## src/rtl/buffer_sequencer_pkg.sv

```systemverilog
// Shared encodings for the buffer sequencer: FSM states, line-state codes S0..S7
// and the line-state step helper.
package buffer_sequencer_pkg;

    typedef enum logic [1:0] {
        ST_IDLE  = 2'd0,
        ST_FILL  = 2'd1,
        ST_DRAIN = 2'd2,
        ST_DONE  = 2'd3
    } seq_state_e;

    localparam logic [2:0] LS_S0 = 3'd0;
    localparam logic [2:0] LS_S1 = 3'd1;
    localparam logic [2:0] LS_S2 = 3'd2;
    localparam logic [2:0] LS_S3 = 3'd3;
    localparam logic [2:0] LS_S4 = 3'd4;
    localparam logic [2:0] LS_S5 = 3'd5;
    localparam logic [2:0] LS_S6 = 3'd6;
    localparam logic [2:0] LS_S7 = 3'd7;

    // S7 rolls back to S0 through the natural 3-bit wrap
    function automatic logic [2:0] ls_next(input logic [2:0] s);
        return s + 3'd1;
    endfunction

endpackage

```

## src/rtl/buffer_sequencer_line_state_counter.sv

```systemverilog
// Output-phase S0..S7 cycler; clear has priority over enable.
module line_state_counter
    import buffer_sequencer_pkg::*;
(
    input  logic       clk,
    input  logic       resetn,
    input  logic       en_i,
    input  logic       clr_i,
    output logic [2:0] state_o
);

    logic [2:0] state_q;

    always_ff @(posedge clk or negedge resetn) begin
        if (!resetn)    state_q <= LS_S0;
        else if (clr_i) state_q <= LS_S0;
        else if (en_i)  state_q <= ls_next(state_q);
    end

    assign state_o = state_q;

endmodule

```

## src/rtl/buffer_sequencer.sv

```systemverilog
// Line buffer sequencer: fills one vbuf bank from ZBT, then drains it pixel by pixel.
// Optional macro BUFSEQ_ABORT_EN: line_start while busy restarts the line on the other bank.
module buffer_sequencer
    import buffer_sequencer_pkg::*;
#(
    parameter int LINE_WORDS  = 360,
    parameter int LINE_PIXELS = 720
) (
    input  logic        clk,
    input  logic        resetn,
    input  logic        line_start,
    input  logic        zbt_valid,
    output logic        zbt_rd_req,
    output logic [10:0] vbuf_addr,
    output logic        vbuf_we,
    output logic [9:0]  ybuf_addr,
    output logic        ybuf_we,
    output logic [2:0]  line_state,
    output logic        busy,
    output logic        line_done
);

    localparam logic [9:0] WORD_LAST = 10'(LINE_WORDS - 1);
    localparam logic [9:0] PIX_LAST  = 10'(LINE_PIXELS - 1);
    localparam logic [8:0] WADDR_MAX = 9'h1FF;

    seq_state_e state_q, state_d;
    logic       bank_q, bank_d;
    logic [8:0] waddr_q, waddr_d;
    logic       pair_q, pair_d;
    logic [9:0] yaddr_q, yaddr_d;
    logic [9:0] wcnt_q, wcnt_d;
    logic       accept, restart, ls_clr;

    always_ff @(posedge clk or negedge resetn) begin
        if (!resetn) begin
            state_q <= ST_IDLE;
            bank_q  <= 1'b0;
            waddr_q <= '0;
            pair_q  <= 1'b0;
            yaddr_q <= '0;
            wcnt_q  <= '0;
        end else begin
            state_q <= state_d;
            bank_q  <= bank_d;
            waddr_q <= waddr_d;
            pair_q  <= pair_d;
            yaddr_q <= yaddr_d;
            wcnt_q  <= wcnt_d;
        end
    end

    always_comb begin
        state_d = state_q;
        bank_d  = bank_q;
        waddr_d = waddr_q;
        pair_d  = pair_q;
        yaddr_d = yaddr_q;
        wcnt_d  = wcnt_q;
        restart = 1'b0;
        // zbt_rd_req is high for all of FILL, so this also drops stray valids
        accept  = (state_q == ST_FILL) && zbt_valid;

        case (state_q)
            ST_IDLE: restart = line_start;
            ST_FILL: begin
                if (accept) begin
                    if (wcnt_q == WORD_LAST) begin
                        state_d = ST_DRAIN;
                        waddr_d = '0;
                        pair_d  = 1'b0;
                        yaddr_d = '0;
                    end else begin
                        wcnt_d  = wcnt_q + 10'd1;
                        waddr_d = (waddr_q == WADDR_MAX) ? waddr_q : waddr_q + 9'd1;
                    end
                end
            end
            ST_DRAIN: begin
                // two pixels per vbuf word: pair bit toggles, word advances after odd pixel
                pair_d = ~pair_q;
                if (pair_q && waddr_q != WADDR_MAX) waddr_d = waddr_q + 9'd1;
                if (yaddr_q == PIX_LAST) state_d = ST_DONE;
                else                     yaddr_d = yaddr_q + 10'd1;
            end
            ST_DONE: begin
                state_d = ST_IDLE;
                restart = line_start;
            end
            default: state_d = ST_IDLE;
        endcase

`ifdef BUFSEQ_ABORT_EN
        if ((state_q == ST_FILL || state_q == ST_DRAIN) && line_start) restart = 1'b1;
`endif

        if (restart) begin
            state_d = ST_FILL;
            bank_d  = ~bank_q;
            wcnt_d  = '0;
            waddr_d = '0;
            pair_d  = 1'b0;
            yaddr_d = '0;
        end
    end

    // Counter restarts at S0 on DRAIN entry and reads S0 everywhere outside DRAIN
    assign ls_clr = (state_q != ST_DRAIN) || (state_d != ST_DRAIN);

    line_state_counter u_lsc (
        .clk     (clk),
        .resetn  (resetn),
        .en_i    (state_q == ST_DRAIN),
        .clr_i   (ls_clr),
        .state_o (line_state)
    );

    assign zbt_rd_req = (state_q == ST_FILL);
    assign vbuf_we    = accept;
    assign ybuf_we    = accept && !bank_q;
    assign vbuf_addr  = {bank_q, waddr_q, pair_q};
    assign ybuf_addr  = yaddr_q;
    assign busy       = (state_q != ST_IDLE);
    assign line_done  = (state_q == ST_DONE);

endmodule
```

## config.mk

```make
export PLATFORM = ihp-sg13g2
export DESIGN_NAME = buffer_sequencer
export DESIGN_NICKNAME = d
export VERILOG_FILES = /design/src/rtl/buffer_sequencer_pkg.sv /design/src/rtl/buffer_sequencer_line_state_counter.sv /design/src/rtl/buffer_sequencer.sv
export SDC_FILE = /design/constraint.sdc
export NUM_CORES = 1
export LEC_CHECK = 0
export BUFFER_PORTS_ARGS = -buffer_cell sg13g2_buf_1
export CORE_MARGIN = 20
export CORE_UTILIZATION = 52
export CTS_BUF_LIST = sg13g2_buf_8
export DETAILED_ROUTE_END_ITERATION = 8
export PLACE_DENSITY = 0.76
export SKIP_LAST_GASP = 1
export SLEW_MARGIN = 20
export SYNTH_ARGS = -nofsm -noshare
export SYNTH_HDL_FRONTEND = slang
export SYNTH_SLANG_ARGS = --single-unit
```

## constraint.sdc

```tcl
create_clock -name clk -period 1.4 [get_ports clk]
set_input_delay 0.42 -clock clk [delete_from_list [all_inputs] [get_ports clk]]
set_output_delay 0.42 -clock clk [all_outputs]
set_load 0.01 [all_outputs]
```

Word level (Yosys, flattened, before mapping) --
Cells that the tools add are included.
Storage, ports and cells: input bits 4, output and inout bits 29, logic and storage cells 71, register bits 36
Cells by class: add/subtract/negate cells 4, mux-type cells 27, bitwise operators 2, equality and inequality tests 15, reduce and logical (&&, ||, !) cells 16
Operators by type and width (count):
- 10-bit two-way mux | 8
- 9-bit two-way mux | 5
- 10-bit by 1-bit adder with 10-bit output, second input constant | 2
- 10-bit case mux with 2 select lines | 1
- 9-bit case mux with 2 select lines | 1
- 10-bit equality test, second input constant | 1
- 10-bit by 9-bit equality test with 1-bit output, second input constant | 1
- 9-bit by 1-bit adder with 9-bit output, second input constant | 1
- 9-bit equality test, second input constant | 1
- 9-bit inequality test, second input constant | 1
- 2-bit two-way mux | 4
- 4-bit AND reduction | 2
- 2-bit nonzero test | 4
- 3-bit two-way mux | 2
- 2-bit inequality test, second input constant | 3
- 3-bit by 1-bit inequality test with 1-bit output, second input constant | 2
- 3-bit inequality test, second input constant | 2
- 2-bit case mux with 3 select lines | 1
- 3-bit AND reduction | 2
- 2-bit equality test, second input constant | 2
- 1-bit two-way mux | 4
- 4-bit inequality test, second input constant | 1
- 3-bit by 1-bit adder with 3-bit output, second input constant | 1
- 1-bit logical AND | 3
- other kinds (8) | 9

Longest topological paths before layout --
Gate-level depths: netlist (run 1).
word-level depth 8, mapped depth 8, depth with buffers taken out 6

By module --
A second synthesis (run 1) with hierarchy kept.
Unflattened totals: cell total of the unflattened synthesis 231, area, all modules 3743.1 sq um
By module, submodules not included:
- buffer_sequencer | area each 3514.5 sq um, seq. area each 1616.6 sq um, times used 1, cells each 220
- line_state_counter | area each 228.6 sq um, seq. area each 147.0 sq um, times used 1, cells each 11

Worst setup path after synthesis (run 1) --
Ideal clock, no wire load.
kind input-to-reg, start point input port zbt_valid, end point register wcnt_q[9], setup time 0.121 ns, cell stages on the path 6, path buffers 0, required time 1.279 ns, slack 0.125 ns, data arrival time 1.154 ns, path through nand3b_1 -> nor3_2 -> and3_2 -> nand3_1 -> xor2_1 -> nor2_2
Between the ends: word-level cells in the longest chain between the ends 3
Ends and longest elaborated chain:
- from (decl) | line buffer_sequencer.sv:12 | input logic zbt_valid,
- 1-bit logical AND | line buffer_sequencer.sv:62 | accept = (state_q == ST_FILL) && zbt_valid;
- 2-bit nonzero test (no line)
- 3-bit AND reduction (no line)
- to (signal assigned) | line buffer_sequencer.sv:49 | wcnt_q <= wcnt_d;
- to (decl) | line buffer_sequencer.sv:32 | logic [9:0] wcnt_q, wcnt_d;
Every way passes these cells. A chain may end at the register's enable or synchronous reset.

Worst setup path in the final report (run 1) --
start point input port zbt_valid, end point output port ybuf_we
Between the ends: word-level cells in the longest chain between the ends 2
Ends and longest elaborated chain:
- 1-bit logical AND | line buffer_sequencer.sv:62
- 1-bit logical AND | line buffer_sequencer.sv:120 | assign ybuf_we = accept && !bank_q;
- to (decl) | line buffer_sequencer.sv:17 | output logic ybuf_we,
Every way passes these cells.

==> results of run 1 <==
==> placed cells by master, fill, tap and decap left out, types with 3 or more instances in the layout <==
cell type and n:
nor3_1 6, inv_1 13, nand2b_1 10, o21ai_1 33
or2_1 5, buf_1 50, dfrbpq_1 36, xnor2_1 4
nor2_1 18, nand3_1 12, and2_1 6, nor2b_1 6
xor2_1 8, buf_8 10, a21oi_1 10, nand2_1 16
nand4_1 3, and4_1 5
==> state kept, by name, indices dropped and copies added, names as in the netlist <==
| register | cells |
|---|---|
| waddr_q | 9 |
| bank_q | 1 |
| pair_q | 1 |
| wcnt_q | 10 |
| ybuf_addr | 10 |
| u_lsc.state_o | 3 |
| state_q | 2 |
==> metal layers <==
layer	GRT usage	vias to the layer above	wire (um)
Metal5	0	-	0
Metal4	0.000653	0	94
Metal3	0.100	20	2740
Metal2	0.140	727	3200
Metal1	-	886	-
==> worst reg2reg max path: stages (launching register included) <==
cell and delay, ns:
dfrbpq_1 0.25, and4_1 0.22, nand4_1 0.13, a21oi_1 0.11, or3_1 0.12, buf_1 0.12
o21ai_1 0.09, o21ai_1 0.05
==> stage by stage <==
stage          setup TNS [ns]  instance area (um^2)
2_1_floorplan               0                  3470
3_3_place_gp          -0.0207                  3800
3_5_place_dp          -0.0517                  3800
4_1_cts                     0                  4030
5_1_grt                     0                  4060
6_report                    0                  4060
==> kinds of logic after synthesis <==
kind of cell	after synthesis	synth area share
compound gates	48	0.130
xor+xnor	12	0.0502
buf+inv	17	0.0340
flops	36	0.508
simple gates	102	0.278
==> layout make-up <==
cell class,count,area (um^2)
fillers,306,2080
repair buffers,54,419
clock buffers,9,212
multi-input cells,162,1590
inverters,9,49.0
clock inverters,4,21.8
flip-flops and latches,36,1760
==> power breakdown <==
part	total, mW	switching, mW	internal, mW
clock	0.763	0.283	0.480
combinational	0.513	0.293	0.220
sequential	1.83	0.149	1.68
==> final timing paths <==
check	to	slack [ns]	cells past startpoint
hold / removal	pair_q$_DFFE_PN0P_	0.29	1
max in group asynchronous	wcnt_q[0]$_DFFE_PN0P_	0.53	3
setup / recovery	ybuf_we	0.15	5
min in group asynchronous	ybuf_addr[3]$_DFFE_PN0P_	0.56	1
hold reg to reg	pair_q$_DFFE_PN0P_	0.29	1
setup reg to reg	waddr_q[1]$_DFFE_PN0P_	0.16	7
==> impl_metrics.json, run 1 <==
{
  "worst_setup_path_end_kind": "primary output",
  "grt-ovfl-total": 0,
  "drc_errors": 0,
  "core_area_mm2": 0.00613,
  "synth_top_area_frac": 0.508,
  "area_growth_pct": 16.8,
  "slowest_stage": "buf_4",
  "hold_violations": 0,
  "cts_tree": "built",
  "n_tap_cell": 0,
  "cts_setup_buffers": 0,
  "syn_inst": 215,
  "start_util": 0.566,
  "clk_pin_slew_ns": 0.02,
  "clockRootBuffer": "buf_8",
  "wl_um": 6030,
  "slew_headroom": 0.876,
  "htree_levels": 3,
  "post-route-period-util": 0.895,
  "synth_area_leaders": "dfrbpq_1, o21ai_1, nor2_1, nand2_1, xor2_1",
  "synth_top_flop_cell": "dfrbpq_1",
  "fmax_ghz": 0.798,
  "initialDrtViolationCount": 78,
  "critPathKind": "in2out",
  "rr_startpoint": "waddr_q[0]$_DFFE_PN0P_",
  "die_area_mm2": 0.0148,
  "power_density_mw_per_mm2": 765,
  "rows": 20,
  "syn-cell-area_mm2": 0.00347,
  "hold_path.class": "reg2reg",
  "critPathBufInv": 3,
  "fin_ws_ns": 0.147,
  "clk_path_buf_depth": 2,
  "synth-seq-cells": 36,
  "hold_slack_ns": 0.294,
  "cp.required_ns": 0.98,
  "clk_latency_ns": 0.17,
  "layout-drive-gt1-share": 0.0803,
  "report.final.setup_viol": 0,
  "dp_cells": 259,
  "status": "finished clean",
  "synthTopCellsByCount": "dfrbpq_1, o21ai_1, nor2_1",
  "yosys.area.top_type": "dfrbpq_1",
  "rsz0062_at_grt": "no",
  "maxSlewViolCount": 0,
  "cts-buffers-inserted": 9,
  "ctsHoldBuffers": 0,
  "antenna_cells": 0,
  "drt.antenna.violating_nets": 0,
  "first_pass_iters": 4,
  "finish.utilization": 0.661,
  "maxCapViolations": 0,
  "finalPower_mw": 3.10,
  "avgRoutedWirePerCell_um": 22.0,
  "worst_pin_slew_ns": 0.312,
  "die_w_um": 122,
  "cpMostUsedCell": "buf_1",
  "fin_nets": 276,
  "grt_max_degree": 9,
  "grt_pass1_vias": 1686,
  "port_buffers": 32,
  "instances_no_fill": 274,
  "antenna_found_initial": 0,
  "startpoint_type": "input port",
  "ios": 33,
  "yosysMostFrequentCell": "dfrbpq_1",
  "period_needed_ns": 1.25,
  "cp.arrival_ns": 0.83,
  "yosys_warnings": 1,
  "yosysUniqueCellTypes": 32,
  "vdd_ir_drop_max_uv": 4400,
  "dp_worst_setup_slack_ns": -0.0436,
  "fin_worst_skew_ns": 0.00390,
  "slowest_delay_ns": 0.10,
  "avgSynthCellArea_um2": 16.1,
  "cts_resized": 0,
  "cts.sinks": 36,
  "gp_congestion": 0.490,
  "grt_pass1_wl_um": 9600,
  "power_leakage_nw": 152,
  "critPathTopFamily": "buffers and inverters",
  "cp_max_fo": 4,
  "hpwlAfterDp_um": 4530,
  "gr-usage-all-layers": 0.0590,
  "syn_nets": 219,
  "avgViaCountPerCell": 5.96,
  "die_h_um": 122,
  "vias": 1633,
  "drv_fanout": 0,
  "crit_path_start": "zbt_valid",
  "worstHoldStart": "pair_q$_DFFE_PN0P_",
  "crit_chain": "buf_1 -> nand3b_1 -> buf_4 -> nor2_1 -> buf_1",
  "seq_area_frac_synth": 0.508
}
(Power assumes the default switching activity.)
==> run 2, diff against run 1 <==
--- a/config.mk
+++ b/config.mk
@@ -6,6 +6,7 @@
 export NUM_CORES = 1
 export LEC_CHECK = 0
 export BUFFER_PORTS_ARGS = -buffer_cell sg13g2_buf_1
+export CORE_ASPECT_RATIO = 1.1
 export CORE_MARGIN = 20
 export CORE_UTILIZATION = 52
 export CTS_BUF_LIST = sg13g2_buf_8
==> run 2 against run 1 <==
  * Clock-buffer cell count unchanged
  * Global-route usage increased by 0.070 points
  * Total power is 0.15% lower
  * Highest routed layer unchanged
  * Core utilization up 0.13 points
  * Final cell count down 0.73%
  * Clock power hardly changed
  * Setup slack got worse by 0.060 ns
  * Combinational power is 0.8% lower
  * Die area hardly changed
==> impl_metrics.json, run 2 (synthesized netlist as in run 1, its figures left out) <==
{
  "status": "finished clean",
  "hold_violations": 0,
  "cp.required_ns": 0.98,
  "period_needed_ns": 1.31,
  "worst_setup_path_end_kind": "primary output",
  "startpoint_type": "input port",
  "fmax_ghz": 0.762,
  "dr_wl_metal3_um": 2600,
  "worst_pin_slew_ns": 0.322,
  "core_area_mm2": 0.00613,
  "wl_um": 6180,
  "ios": 33,
  "htree_levels": 3,
  "pwr-share-seq": 0.590,
  "multi_input_area_mm2": 0.00159,
  "drt-metal2-wl_um": 3430,
  "cts_tree": "built",
  "instances_no_fill": 272,
  "dpl-instance-area_mm2": 0.00381,
  "report.final.setup_viol": 0,
  "gp_congestion": 0.498,
  "fin_worst_skew_ns": 0.00398,
  "die_area_mm2": 0.0148,
  "dp_cells": 257,
  "cp.arrival_ns": 0.89,
  "gr-usage-all-layers": 0.0597,
  "vdd_ir_drop_max_uv": 8670,
  "initialDrtViolationCount": 105,
  "n_tap_cell": 0,
  "layout-drive-gt1-share": 0.0809,
  "final_common_cell": "buf_1",
  "wl_metal4_um": 155,
  "switching_power_mw": 0.720,
  "area_growth_pct": 17.1,
  "clk_pin_slew_ns": 0.02,
  "critPathKind": "in2out",
  "grt_pass1_vias": 1645,
  "start_util": 0.566,
  "slew_headroom": 0.872,
  "topRoutingLayerUsed": "Metal4",
  "clk_path_buf_depth": 2,
  "antenna_cells": 0,
  "fin_nets": 274,
  "avgRoutedWirePerCell_um": 22.7,
  "antenna_found_initial": 0,
  "drv_fanout": 0,
  "clockPowerShare": 0.245,
  "cp_max_fo": 5,
  "hpwlAfterDp_um": 4630,
  "post-route-period-util": 0.938,
  "grt-ovfl-total": 0,
  "die_w_um": 118,
  "drc_errors": 0,
  "avgViaCountPerCell": 5.97,
  "vias": 1624,
  "clockRootBuffer": "buf_8",
  "fill_cells": 320,
  "die_h_um": 126,
  "port_buffers": 32,
  "layout.cells.most_common_list": "buf_1, dfrbpq_1, o21ai_1",
  "power_leakage_nw": 148,
  "drt.antenna.violating_nets": 0,
  "internal_power_mw": 2.38,
  "rows": 21,
  "clk_latency_ns": 0.17,
  "hold_path.class": "reg2reg",
  "grt_max_degree": 9,
  "power_density_mw_per_mm2": 762,
  "switching_share": 0.232,
  "fin_area_mm2": 0.00406,
  "combinationalPowerShare": 0.164,
  "grt_pass1_wl_um": 9800,
  "maxCapViolations": 0,
  "first_pass_iters": 4,
  "ff_latch_area_mm2": 0.00176,
  "cts.sinks": 36,
  "maxSlewViolCount": 0,
  "cts-buffers-inserted": 9
}
run 2: changes by cell type in the layout (fill, tap and decap cells not counted):
cell / previous run / this run
buf_1: 50 / 49
and4_2: 0 / 1
buf_4: 1 / 0
and4_1: 5 / 4
buf_8: 10 / 12
buf_2: 2 / 0
run 2: final timing paths:
kind | cells past startpoint | from | slack (ns) | to
worst max-delay path | 5 | zbt_valid | 0.09 | ybuf_we
worst min-delay path | 1 | bank_q$_DFFE_PN0P_ | 0.29 | bank_q$_DFFE_PN0P_
worst max register to register | 7 | waddr_q[0]$_DFFE_PN0P_ | 0.09 | waddr_q[4]$_DFFE_PN0P_
worst min register to register | 1 | bank_q$_DFFE_PN0P_ | 0.29 | bank_q$_DFFE_PN0P_
max in group asynchronous | 2 | resetn | 0.51 | waddr_q[2]$_DFFE_PN0P_
min in group asynchronous | 1 | resetn | 0.60 | wcnt_q[4]$_DFFE_PN0P_
run 2: power by group through the flow:
stage / sequential [mW] / combinational (mW) / clock [mW]
global route: 1.85 / 0.570 / 0.815
detailed placement: 1.84 / 0.506 / 0
CTS: 1.83 / 0.512 / 0.773
finish: 1.83 / 0.509 / 0.761
global placement: 1.83 / 0.495 / 0
floorplan: 1.83 / 0.318 / 0
run 2: repair_timing:
item,4_1_cts,5_1_grt
resized for setup,0,1
setup endpoints to repair,0,3
setup buffers,0,2
hold buffers,0,0
run 2: final cells by class:
type                    instances  share of cell area
multi-input cells             162               0.392
flip-flops and latches         36               0.434
clock buffers                   9              0.0522
repair buffers                 52               0.105
clock inverters                 4             0.00536
inverters                       9              0.0121
run 2: metal layers:
layer | vias to the layer above | GRT usage
Metal5 | - | 0
Metal4 | 0 | 0
Metal2 | 710 | 0.159
Metal1 | 880 | -
Metal3 | 34 | 0.0889
run 2: metrics by stage:
step,total power [mW],setup TNS [ns],hold slack (ns),utilization,setup slack (ns)
finish,3.10,0,0.288,0.663,0.0873
CTS,3.11,0,0.295,0.660,0.0826
floorplan,2.14,0,0.265,-,0.125
detailed placement,2.34,-0.00245,0.284,0.622,-0.00245
global placement,2.33,0,0.285,0.622,0.0413
global route,3.24,-0.000392,0.299,0.663,-0.000392
run 2: worst max-delay path: stages:
cell,delay [ns]
buf_1,0.08
nand3b_1,0.09
buf_1,0.13
nor2_1,0.07
buf_1,0.10
==> run 3, diff against run 2 <==
--- a/config.mk
+++ b/config.mk
@@ -11,9 +11,10 @@
 export CORE_UTILIZATION = 52
 export CTS_BUF_LIST = sg13g2_buf_8
 export DETAILED_ROUTE_END_ITERATION = 8
-export PLACE_DENSITY = 0.76
+export PLACE_DENSITY = 0.75
 export SKIP_LAST_GASP = 1
 export SLEW_MARGIN = 20
 export SYNTH_ARGS = -nofsm -noshare
 export SYNTH_HDL_FRONTEND = slang
+export SYNTH_HIERARCHICAL = 1
 export SYNTH_SLANG_ARGS = --single-unit
==> run 3 against run 2 <==
  * Final area grew 6.9%
  * Sequential share of layout area shrank 2.7 points
  * Clock-buffer cell count is the same
  * Critical path type is now reg2reg
==> impl_metrics.json, run 3 <==
{
  "avgSynthCellArea_um2": 16.2,
  "fill_cells": 353,
  "post-route-period-util": 0.946,
  "dpl-instance-area_mm2": 0.00407,
  "synthTopCellsByCount": "dfrbpq_1, nor2_1, o21ai_1",
  "seq_area_frac_synth": 0.471,
  "ff2ff_path_depth": 7,
  "syn_nets": 235,
  "n_tap_cell": 0,
  "grt_use_metal4": 0,
  "ff_latch_area_mm2": 0.00177,
  "die_w_um": 121,
  "antenna_cells": 0,
  "maxCapViolations": 0,
  "slowest_delay_ns": 0.22,
  "dp_cells": 276,
  "slowest_stage": "dfrbpq_1",
  "worst_setup_path_end_kind": "flip-flop",
  "startpoint_type": "flip-flop",
  "area_growth_pct": 16.0,
  "core_area_mm2": 0.00671,
  "wl_um": 6670,
  "worstHoldStart": "pair_q$_DFFE_PN0P_",
  "cpMostUsedCell": "buf_1",
  "grt_pass1_vias": 1770,
  "layout.cells.most_common_list": "buf_1, dfrbpq_1, nor2_1",
  "grt-ovfl-total": 0,
  "finish.utilization": 0.648,
  "avgRoutedWirePerCell_um": 22.8,
  "first_pass_iters": 4,
  "initialDrtViolationCount": 133,
  "clockRootBuffer": "buf_8",
  "synth_top_area_frac": 0.471,
  "yosys_warnings": 4,
  "use_metal3": 0.0901,
  "clk_path_buf_depth": 2,
  "avgViaCountPerCell": 6.03,
  "cts-buffers-inserted": 9,
  "final_common_cell": "buf_1",
  "instances_no_fill": 292,
  "min_path_cells": 1,
  "clk_latency_ns": 0.17,
  "start_util": 0.558,
  "fin_area_mm2": 0.00434,
  "r2r_slack_ns": 0.08,
  "drv_fanout": 0,
  "fmax_ghz": 0.755,
  "ctsHoldBuffers": 0,
  "rows": 22,
  "period_needed_ns": 1.32,
  "vdd_ir_drop_max_uv": 5760,
  "cp_max_fo": 6,
  "syn_inst": 231,
  "power_leakage_nw": 167,
  "dp_worst_setup_slack_ns": 0.0309,
  "power_density_mw_per_mm2": 689,
  "cp.arrival_ns": 1.38,
  "gr-usage-all-layers": 0.0627,
  "min_to": "pair_q$_DFFE_PN0P_",
  "critPathKind": "reg2reg",
  "die_h_um": 129,
  "drc_errors": 0,
  "syn-cell-area_mm2": 0.00374,
  "die_area_mm2": 0.0156,
  "synth-seq-cells": 36,
  "ios": 33,
  "cp.required_ns": 1.45,
  "cts.sinks": 36,
  "grt_max_degree": 9,
  "r2r_end": "waddr_q[5]$_DFFE_PN0P_",
  "clk_pin_slew_ns": 0.03,
  "hold_path.class": "reg2reg",
  "grtUsagemetal2": 0.171,
  "rr_startpoint": "wcnt_q[0]$_DFFE_PN0P_",
  "setup-tns-final_ns": 0,
  "crit_chain": "nand3_1 -> nor4_2 -> buf_1 -> buf_1 -> a221oi_1 -> or3_1 -> a21o_1",
  "hpwlAfterDp_um": 4980,
  "report.final.setup_viol": 0,
  "layout-drive-gt1-share": 0.0753,
  "yosys.area.top_type": "dfrbpq_1",
  "grt_pass1_wl_um": 10600,
  "slew_headroom": 0.897,
  "worst_pin_slew_ns": 0.258,
  "yosysMostFrequentCell": "dfrbpq_1",
  "critPathBufInv": 2,
  "drt.antenna.violating_nets": 0,
  "critPathTopFamily": "simple AND/OR/NAND/NOR gates",
  "maxSlewViolCount": 0,
  "finalPower_mw": 2.99,
  "grt_busiest_layer": "Metal2",
  "fin_nets": 294,
  "yosysUniqueCellTypes": 32,
  "multi_input_area_mm2": 0.00179,
  "synth_area_leaders": "dfrbpq_1, nor2_1, a21o_1, o21ai_1, nand2_1",
  "fin_worst_skew_ns": 0.00444,
  "antenna_found_initial": 0,
  "hold_violations": 0,
  "vias": 1762,
  "status": "finished clean",
  "port_buffers": 32,
  "htree_levels": 3,
  "hold_slack_ns": 0.304,
  "cts_tree": "built",
  "gp_congestion": 0.493,
  "synth_top_flop_cell": "dfrbpq_1",
  "fin_ws_ns": 0.0752
}
==> run 3: layout make-up <==
cell class / count / share of cell area
clock buffer: 9 / 0.0489
timing repair buffer: 62 / 0.114
clock inverter: 4 / 0.00501
inverter: 10 / 0.0138
multi-input combinational: 171 / 0.411
sequential: 36 / 0.406
==> run 3: power by group <==
part	switching [mW]	internal, mW
clock	0.278	0.479
sequential	0.123	1.62
combinational	0.243	0.252
==> run 3: kinds of logic (layout without fill, tap and decap cells) <==
family | Yosys count | in the layout | share of synthesized area
DFF | 36 | 36 | 0.471
and+or+nand+nor | 106 | 106 | 0.268
buffers and inverters | 24 | 85 | 0.0528
xor gates and xnor gates | 13 | 13 | 0.0504
AOI/OAI and AO/OA | 48 | 48 | 0.138
muxes | 4 | 4 | 0.0194
==> run 3: worst max-delay path by stage <==
stage | from | end | slack, ns | cells after the start
after floorplan | zbt_valid | ybuf_addr[2]$_DFFE_PN0P_ | 0.06 | 6
after global placement | line_start | ybuf_addr[4]$_DFFE_PN0P_ | 0.07 | 7
after detailed placement | line_start | waddr_q[5]$_DFFE_PN0P_ | 0.03 | 6
after CTS | state_q[0]$_DFF_PN0_ | ybuf_we | 0.002 | 5
after global routing | wcnt_q[0]$_DFFE_PN0P_ | waddr_q[5]$_DFFE_PN0P_ | -0.006 | 7
final | wcnt_q[0]$_DFFE_PN0P_ | waddr_q[5]$_DFFE_PN0P_ | 0.08 | 7
==> run 3: timing repair <==
item	CTS	global route
gates resized for setup	0	4
endpoints found under the setup margin	0	19
setup buffers	0	3
==> run 3: metal layers <==
| metal | wire [um] | share of wire |
|---|---|---|
| Metal2 | 3760 | 0.56 |
| Metal4 | 163 | 0.024 |
| Metal5 | 0 | 0 |
| Metal3 | 2750 | 0.41 |
==> run 3: worst reg2reg max path: stages (launching register included) <==
cell      delay [ns]
dfrbpq_1        0.22
nand3_1         0.14
nor4_2          0.18
buf_1           0.14
buf_1           0.15
a221oi_1        0.11
or3_1           0.17
a21o_1          0.11
